[src/rtl/pokey_div_pkg.sv]
`default_nettype none
// +--------------------------------------------------------------------------+
// | pokey_div_pkg                                                            |
// | Shared sizing constants for the POKEY channel-pair audio divider.        |
// | Revision: 1.0                                                            |
// +--------------------------------------------------------------------------+
package pokey_div_pkg;

  localparam int CNT_W         = 8;
  localparam int FAST_DLY      = 3;
  localparam int JOIN_FAST_DLY = 6;

  // Hold counter must be wide enough for the longer of the two reload delays.
  function automatic int holdWidth(input int fastDly, input int joinDly);
    int maxDly;
    maxDly = (fastDly > joinDly) ? fastDly : joinDly;
    return (maxDly < 1) ? 1 : $clog2(maxDly + 1);
  endfunction

endpackage : pokey_div_pkg
`default_nettype wire

[src/rtl/pokey_div8.sv]
`default_nettype none
// +--------------------------------------------------------------------------+
// | pokey_div8                                                               |
// | One channel down-counter: tick, reload, reload-hold, borrow, cascade.   |
// | Revision: 1.0                                                            |
// +--------------------------------------------------------------------------+
module pokey_div8 #(
  parameter int CNT_W  = 8,
  parameter int HOLD_W = 3
) (
  input  logic              clk,
  input  logic              R,
  input  logic              enn,
  input  logic              tick,
  input  logic              cascIn,
  input  logic              reloadOnZero,
  input  logic              fastReload,
  input  logic [HOLD_W-1:0] holdLen,
  input  logic              stimer,
  input  logic [CNT_W-1:0]  audf,
  output logic              borrow,
  output logic              zeroOut,
  output logic [CNT_W-1:0]  cnt
);

  logic [CNT_W-1:0]  r_cnt;
  logic [HOLD_W-1:0] r_hold;
  logic              r_borrow;

  logic w_holdIdle;
  logic w_step;
  logic w_cntZero;
  logic w_borrow;

  assign w_holdIdle = (r_hold == '0);
  assign w_cntZero  = (r_cnt == '0);
  // Channel is frozen while a reload hold is running.
  assign w_step     = tick & cascIn & w_holdIdle;
  assign w_borrow   = w_step & w_cntZero;

  always_ff @(negedge clk) begin
    if (R) begin
      r_cnt    <= '0;
      r_hold   <= '0;
      r_borrow <= 1'b0;
    end else if (enn) begin
      if (stimer) begin
        r_cnt    <= audf;
        r_hold   <= '0;
        r_borrow <= 1'b0;
      end else begin
        r_borrow <= w_borrow;
        if (!w_holdIdle) begin
          r_hold <= r_hold - 1'b1;
          if (r_hold == HOLD_W'(1)) begin
            r_cnt <= audf;
          end
        end else if (w_step) begin
          if (!w_cntZero || !reloadOnZero) begin
            // Non-zero count, or low byte of a joined pair wrapping through zero.
            r_cnt <= r_cnt - 1'b1;
          end else if (fastReload && (holdLen != '0)) begin
            r_hold <= holdLen;
          end else begin
            r_cnt <= audf;
          end
        end
      end
    end
  end

  assign cnt     = r_cnt;
  assign borrow  = r_borrow;
  assign zeroOut = w_cntZero & w_holdIdle;

endmodule : pokey_div8
`default_nettype wire

[src/rtl/pokey_chan_pair_div.sv]
`default_nettype none
// +--------------------------------------------------------------------------+
// | pokey_chan_pair_div                                                      |
// | POKEY ch1/ch2 audio divider pair with fast clocking and 16-bit join.    |
// | Revision: 1.0                                                            |
// +--------------------------------------------------------------------------+
module pokey_chan_pair_div #(
  parameter int CNT_W         = pokey_div_pkg::CNT_W,
  parameter int FAST_DLY      = pokey_div_pkg::FAST_DLY,
  parameter int JOIN_FAST_DLY = pokey_div_pkg::JOIN_FAST_DLY
) (
  input  logic             clk,
  input  logic             R,
  input  logic             enn,
  input  logic             base_tick,
  input  logic [CNT_W-1:0] audf1,
  input  logic [CNT_W-1:0] audf2,
  input  logic             fast1,
  input  logic             join12,
  input  logic             stimer,
  output logic             out1,
  output logic             out2,
  output logic [CNT_W-1:0] cnt1,
  output logic [CNT_W-1:0] cnt2
);

  import pokey_div_pkg::holdWidth;

  localparam int HOLD_W = holdWidth(FAST_DLY, JOIN_FAST_DLY);

  localparam logic [HOLD_W-1:0] c_fastHold = HOLD_W'(FAST_DLY);
  localparam logic [HOLD_W-1:0] c_joinHold = HOLD_W'(JOIN_FAST_DLY);

  logic              w_tick1;
  logic              w_tick2;
  logic              w_zero1;
  logic              w_zero2;
  logic              w_casc2;
  logic              w_reload1;
  logic              w_fast2;
  logic [HOLD_W-1:0] w_hold1Len;

  assign w_tick1    = fast1 | base_tick;
  // Joined: ch2 is the high byte, stepping only when the low byte borrows.
  assign w_tick2    = join12 ? w_tick1 : base_tick;
  assign w_casc2    = join12 ? w_zero1 : 1'b1;
  // Joined: low byte reloads only when the whole 16-bit value is zero.
  assign w_reload1  = ~join12 | w_zero2;
  assign w_fast2    = join12 & fast1;
  assign w_hold1Len = join12 ? c_joinHold : c_fastHold;

  pokey_div8 #(
    .CNT_W  (CNT_W),
    .HOLD_W (HOLD_W)
  ) u_ch1 (
    .clk          (clk),
    .R            (R),
    .enn          (enn),
    .tick         (w_tick1),
    .cascIn       (1'b1),
    .reloadOnZero (w_reload1),
    .fastReload   (fast1),
    .holdLen      (w_hold1Len),
    .stimer       (stimer),
    .audf         (audf1),
    .borrow       (out1),
    .zeroOut      (w_zero1),
    .cnt          (cnt1)
  );

  pokey_div8 #(
    .CNT_W  (CNT_W),
    .HOLD_W (HOLD_W)
  ) u_ch2 (
    .clk          (clk),
    .R            (R),
    .enn          (enn),
    .tick         (w_tick2),
    .cascIn       (w_casc2),
    .reloadOnZero (1'b1),
    .fastReload   (w_fast2),
    .holdLen      (c_joinHold),
    .stimer       (stimer),
    .audf         (audf2),
    .borrow       (out2),
    .zeroOut      (w_zero2),
    .cnt          (cnt2)
  );

endmodule : pokey_chan_pair_div
`default_nettype wire

[config.mk]
export PLATFORM = asap7
export DESIGN_NAME = pokey_chan_pair_div
export DESIGN_NICKNAME = d
export VERILOG_FILES = /design/src/rtl/pokey_div_pkg.sv /design/src/rtl/pokey_div8.sv /design/src/rtl/pokey_chan_pair_div.sv
export SDC_FILE = /design/constraint.sdc
export NUM_CORES = 1
export LEC_CHECK = 0
export ABC_AREA = 1
export BUFFER_PORTS_ARGS = -buffer_cell BUFx2_ASAP7_75t_R
export CAP_MARGIN = 20
export CORE_ASPECT_RATIO = 0.8
export CORE_MARGIN = 1
export CORE_UTILIZATION = 41
export CORNER = BC
export CTS_CLUSTER_DIAMETER = 10
export CTS_CLUSTER_SIZE = 10
export DETAILED_ROUTE_END_ITERATION = 7
export SLEW_MARGIN = 5
export SYNTH_ARGS = -nofsm -noshare
export SYNTH_HDL_FRONTEND = slang
export SYNTH_HIERARCHICAL = 1
export SYNTH_MINIMUM_KEEP_SIZE = 0
export SYNTH_SLANG_ARGS = --single-unit
[constraint.sdc]
# times in ps, capacitances in fF
create_clock -name clk -period 600 [get_ports clk]
set_input_delay 60 -clock clk [delete_from_list [all_inputs] [get_ports clk]]
set_output_delay 60 -clock clk [all_outputs]
set_load 10 [all_outputs]
[asap7_excerpts/config.mk]
# From asap7/config.mk (excerpt)
# The design's config.mk overrides what is set with ?=.
export DONT_USE_CELLS          = *x1p*_ASAP7* *xp*_ASAP7*
export DONT_USE_CELLS          += SDF* ICG*
export IO_PLACER_H             ?= M4
export IO_PLACER_V             ?= M5
export PLACE_DENSITY ?= 0.60
export MIN_ROUTING_LAYER       ?= M2
export MIN_CLK_ROUTING_LAYER   ?= M4
export MAX_ROUTING_LAYER       ?= M7
[asap7_excerpts/tech.lef]
# From asap7/lef/asap7_tech_1x_201209.lef (excerpt)
LAYER M2
  TYPE ROUTING ;
  DIRECTION HORIZONTAL ;
  WIDTH 0.018 ;
  PITCH 0.045 0.036 ;
END M2
LAYER M3
  TYPE ROUTING ;
  DIRECTION VERTICAL ;
  PITCH 0.036 ;
  WIDTH 0.018 ;
END M3
LAYER M4
  TYPE ROUTING ;
  DIRECTION HORIZONTAL ;
  PITCH 0.048 ;
  WIDTH 0.024 ;
END M4
LAYER M5
  TYPE ROUTING ;
  DIRECTION VERTICAL ;
  PITCH 0.048 ;
  WIDTH 0.024 ;
END M5
LAYER M6
  TYPE ROUTING ;
  DIRECTION HORIZONTAL ;
  PITCH 0.064 ;
  WIDTH 0.032 ;
END M6
LAYER M7
  TYPE ROUTING ;
  DIRECTION VERTICAL ;
  PITCH 0.064 ;
  WIDTH 0.032 ;
  TYPE ROUTING ;
  DIRECTION VERTICAL ;
END M7
# From asap7/lef/asap7sc7p5t_28_R_1x_220121a.lef (excerpt)
SITE asap7sc7p5t
  CLASS CORE ;
  SIZE 0.054 BY 0.270 ;
END asap7sc7p5t
[asap7_excerpts/setRC.tcl]
# From asap7/setRC.tcl (excerpt)
# Resistance in kohm and capacitance in fF, per um of wire. Final timing uses extracted values instead.
set_layer_rc -layer M2 -resistance 4.62311E-02 -capacitance 1.84542E-01
set_layer_rc -layer M3 -resistance 3.63251E-02 -capacitance 1.53955E-01
set_layer_rc -layer M4 -resistance 2.03083E-02 -capacitance 1.89434E-01
set_layer_rc -layer M5 -resistance 1.93005E-02 -capacitance 1.71593E-01
set_layer_rc -layer M6 -resistance 1.18619E-02 -capacitance 1.76146E-01
set_layer_rc -layer M7 -resistance 1.25311E-02 -capacitance 1.47030E-01
set_wire_rc -signal -resistance 3.23151E-02 -capacitance 1.73323E-01
set_wire_rc -clock -resistance 5.13971E-02 -capacitance 1.44549E-01
[asap7_excerpts/cells.lib]
/* Excerpt of the cell library that the flow read, with its values unchanged. Cells: for some kinds
   of gate, the type with the most total area after synthesis. The tables are samples, cut to their
   first index points. All files have the units and conditions of the first. Everything else is left
   out. */
/* asap7/lib/NLDM/asap7sc7p5t_OA_RVT_FF_nldm_211120.lib.gz */
library (asap7sc7p5t_OA_RVT_FF_nldm_211120) {
  delay_model : table_lookup;
  capacitive_load_unit (1,ff);
  leakage_power_unit : "1pW";
  time_unit : "1ps";
  voltage_unit : "1V";
  input_threshold_pct_fall : 50;
  input_threshold_pct_rise : 50;
  nom_temperature : 0;
  nom_voltage : 0.77;
  output_threshold_pct_fall : 50;
  output_threshold_pct_rise : 50;
  slew_lower_threshold_pct_fall : 10;
  slew_lower_threshold_pct_rise : 10;
  slew_upper_threshold_pct_fall : 90;
  slew_upper_threshold_pct_rise : 90;
  operating_conditions (PVT_0P77V_0C) {
    process : 1;
    temperature : 0;
    voltage : 0.77;
  }
  power_lut_template (power_template_7x7_x1) {
    variable_1 : input_transition_time;
    variable_2 : total_output_net_capacitance;
  }
  cell (OAI21x1_ASAP7_75t_R) {
    area : 0.11664;
    leakage_power () {
      value : 91.5746;
    }
    pin (Y) {
      direction : output;
      function : "(!A1 * !A2) + (!B)";
      internal_power () {
        related_pin : "B";
        when : "(!A1 * A2)";
        rise_power (power_template_7x7_x1) {
          index_1 ("5, 10, 20");
          index_2 ("0.72, 1.44");
          values ( \
            "0.448331, 0.457", \
            "0.437945, 0.443176", \
            "0.438069, 0.442039" \
          );
        }
      }
    }
    pin (A1) {
      direction : input;
      capacitance : 1.23921;
    }
    pin (A2) {
      direction : input;
      capacitance : 1.07892;
    }
    pin (B) {
      direction : input;
      capacitance : 1.37889;
    }
  }
}
/* asap7/lib/NLDM/asap7sc7p5t_SIMPLE_RVT_FF_nldm_211120.lib.gz */
library (asap7sc7p5t_SIMPLE_RVT_FF_nldm_250407) {
  cell (NOR2x1_ASAP7_75t_R) {
    area : 0.08748;
    cell_leakage_power : 45.8729;
    leakage_power () {
      value : 45.8729;
    }
    pin (Y) {
      direction : output;
      function : "(!A * !B)";
    }
    pin (A) {
      direction : input;
      capacitance : 1.08944;
    }
    pin (B) {
      direction : input;
      capacitance : 1.10419;
    }
  }
}
/* asap7/lib/NLDM/asap7sc7p5t_SEQ_RVT_FF_nldm_220123.lib */
library (asap7sc7p5t_SEQ_RVT_FF_nldm_220123) {
  power_lut_template (passive_power_template_7x1) {
    variable_1 : input_transition_time;
  }
  cell (DFFLQNx1_ASAP7_75t_R) {
    area : 0.2916;
    leakage_power () {
      value : 150.698;
    }
    pin (QN) {
      direction : output;
      function : "IQN";
    }
    pin (CLK) {
      direction : input;
      capacitance : 0.522936;
      internal_power () {
        when : "(!D * !QN)";
        rise_power (passive_power_template_7x1) {
          index_1 ("5, 10, 20");
          values ( \
            "0.541535, 0.53598, 0.530425" \
          );
        }
      }
    }
    pin (D) {
      direction : input;
      capacitance : 0.620617;
    }
    ff (IQN,IQNN) {
      clocked_on : "!CLK";
      next_state : "!D";
    }
  }
}
Cells and area after synthesis, for the excerpt's cell types
Cells by type: DFFLQNx1 (number 24, area of all instances 6.998 µm²); OAI21x1 (number 38, area of all instances 4.432 µm²); NOR2x1 (number 40, area of all instances 3.499 µm²); types not in the excerpt (20) (number 171, area of all instances 16.286 µm²); all cells (number 273, area of all instances 31.216 µm²).

==> results.md <==
* PortBufs at 40
* Worst r2r path cells at 11
* Clock Latency Late Sink at between 30 and 40 ps
* Post-DP HPWL at approximately 460 µm
* Worst-Margin Slew at 99.6 ps
* Final net count at between 300 and 400
* Critical Path AT at ~450 ps
* Largest net degree at the start of global routing at 15
* TritonCTS buffer count at 3
* Worst hold stages at 3
* Synth area leader: DFFLQNx1
* Die area at around 120 µm²
* CTS tree: done
* Post-CTS setup buffer count at 0
* Clk pin slew, worst setup/hold paths at 30 ps
* Most frequent cells in the layout: BUFx2, NOR2x1, OAI21x1
* Drt wl/cell at around 1.4 µm
* Die Ht at approximately 9.8 µm
* Die extent in x at between 10 and 15 µm
* Seq/Total Area, Yosys at between 20% and 30%
* Post-Route Setup TNS at 0 ps
* Hold Vio Cnt, Final at 0
* Fillers at about 400
* Layout cell share with drive strength beyond 1 at a little over a quarter
* Starting density of the core at between 40 and 50%
* Post-Syn Area at roughly 31 µm²
* # hold bufs at CTS at 0
* Critical Path Start Type: flip-flop
* Kind of critical path: flip-flop to primary output
* Post-synthesis cell type count at 23
* Worst hold path class: flip-flop to flip-flop
* Area occupied by multi-input gates at ~22 µm²
* Clk_skew at roughly 4.0 ps
* Vias in the first global route at approximately 2200
* Area Growth Syn to Fin at 16.1%
* Register Area at approximately 7.0 µm²
* Total power at between 0.2 and 0.25 mW
* PwrDens at approximately 6600 mW/mm²
* CTS Sinks at 24
* CTS max path bufs at 2
* Leading cell type in the layout, fill and taps excluded: BUFx2
* Post-CTS Resized at 0
* Root buf cell: BUFx2
* Placer congestion estimate at 0.537
* Fin. max-slew vios at 0
* Drt total wl at about 550 µm
* Vias per cell at between 5 and 6
* # setup viols final at 0
* Status: finished clean
* RSZ-0062 raised after global routing: no
* Synthesis warning total at 34
* Gr usage total at approximately 6.2%
* Syn avg cell area at 0.114 µm²
* Global-route wire length before repair at approximately 950 µm
* Post-Synthesis Cells at 273
* Remaining Overflow, GRT at 0
* Antenna diodes at 0
* Synth area leaders: DFFLQNx1, OAI21x1, NOR2x1
* Yosys top cell area share at 22.4%
* Starting DRC count in detailed routing at between 40 and 50
* FP Rows at 28
* Data required time at the worst endpoint at around 540 ps
* Rel. slew slack at a little under 70%
* Maxcap violations at 0
* Min Hold Slack at around 58 ps
* CP endpoint kind: primary output
* Core Area at approximately 73 µm²
* DR vias at roughly 2300
* I/O pin cnt at 41
* DRC at 0
* Post-synthesis register bit count at 24
* 1st-pass router iterations at 3
* Htree depth at 1
* Post-DRT Antenna Nets at 0
* VDD IR max at approximately 0.0017 V
* CP Max Fanout at 4
* Leak at 20.9 nW
## final timing paths
kind,slack (ps),to,start
worst max-delay path,91,cnt2[4],u_ch2/cnt[4]
worst min-delay path,58,u_ch2/cnt[3],u_ch2/cnt[3]
worst min register to register,58,u_ch2/cnt[3],u_ch2/cnt[3]
worst max register to register,320,u_ch1/cnt[4],u_ch2/cnt[0]
## routing by layer
layer  wire length, µm  vias to the layer above  GRT usage, %
M1                   -                      966             -
M2                 252                     1207          15.6
M3                 245                       79          10.9
M4                  33                       30          2.18
M5                  22                        0          1.65
M6                   0                        0             0
M7                   0                        -             0
## area by class of cell
cell class | count | area share [%]
repair buffers | 40 | 8.05
multi-input cells | 203 | 60.4
tie cells | 13 | 1.57
clock inverters | 1 | 0.201
inverters | 42 | 5.35
flip-flops and latches | 24 | 19.3
clock buffers | 3 | 0.603
well taps | 56 | 4.51
## critical path, cell delays in order (launching register included)
cell and delay [ps]:
DFFLQNx1 57, INVx1 22, BUFx2 31
## flip-flops by register name (all words and copies together), names as in the netlist
register and flops:
u_ch2/borrow 1, u_ch1/cnt 8, u_ch1/r_hold 3, u_ch1/borrow 1, u_ch2/cnt 8, u_ch2/r_hold 3
## logic make-up after synthesis
group	Yosys count	share of synthesized area [%]
compound gates	79	27.9
flops	24	22.4
other cells	2	0.280
simple gates	116	38.1
xor+xnor	8	4.11
buf+inv	44	7.15
## power breakdown
group	internal (mW)	switching, mW	leakage, nW
clock network	0.00788	0.0207	0.179
logic	0.0468	0.0883	16.8
registers	0.0685	0.00706	3.89
total	0.123	0.116	20.9
## Yosys cell counts
master and number:
NOR2x1 40, NAND3x1 12, NAND2x1 36, XOR2x2 8
NOR3x1 2, OR2x6 1, BUFx6f 2, OR2x2 4
AND4x2 2, INVx1 37, INVx4 1, OA21x2 10
TIELOx1 1, OAI21x1 38, INVx2 4, TIEHIx1 1
NOR2x2 4, AND3x1 4, AND2x2 5, AOI21x1 19
AO21x1 12, NAND2x2 6, DFFLQNx1 24
## per-stage QoR
| stage | cells | worst slack, ps | utilization [%] | instance area, µm² |
|---|---|---|---|---|
| 2_1_floorplan | 284 | 94.1 | - | 31.7 |
| 3_3_place_gp | 378 | 66.7 | 48.9 | 36.0 |
| 3_5_place_dp | 378 | 62.8 | 48.9 | 36.0 |
| 4_1_cts | 382 | 90.2 | 49.3 | 36.2 |
| 5_1_grt | 382 | 85.8 | 49.3 | 36.2 |
| 6_report | 382 | 90.5 | 49.3 | 36.2 |
(Power assumes the default switching activity.)
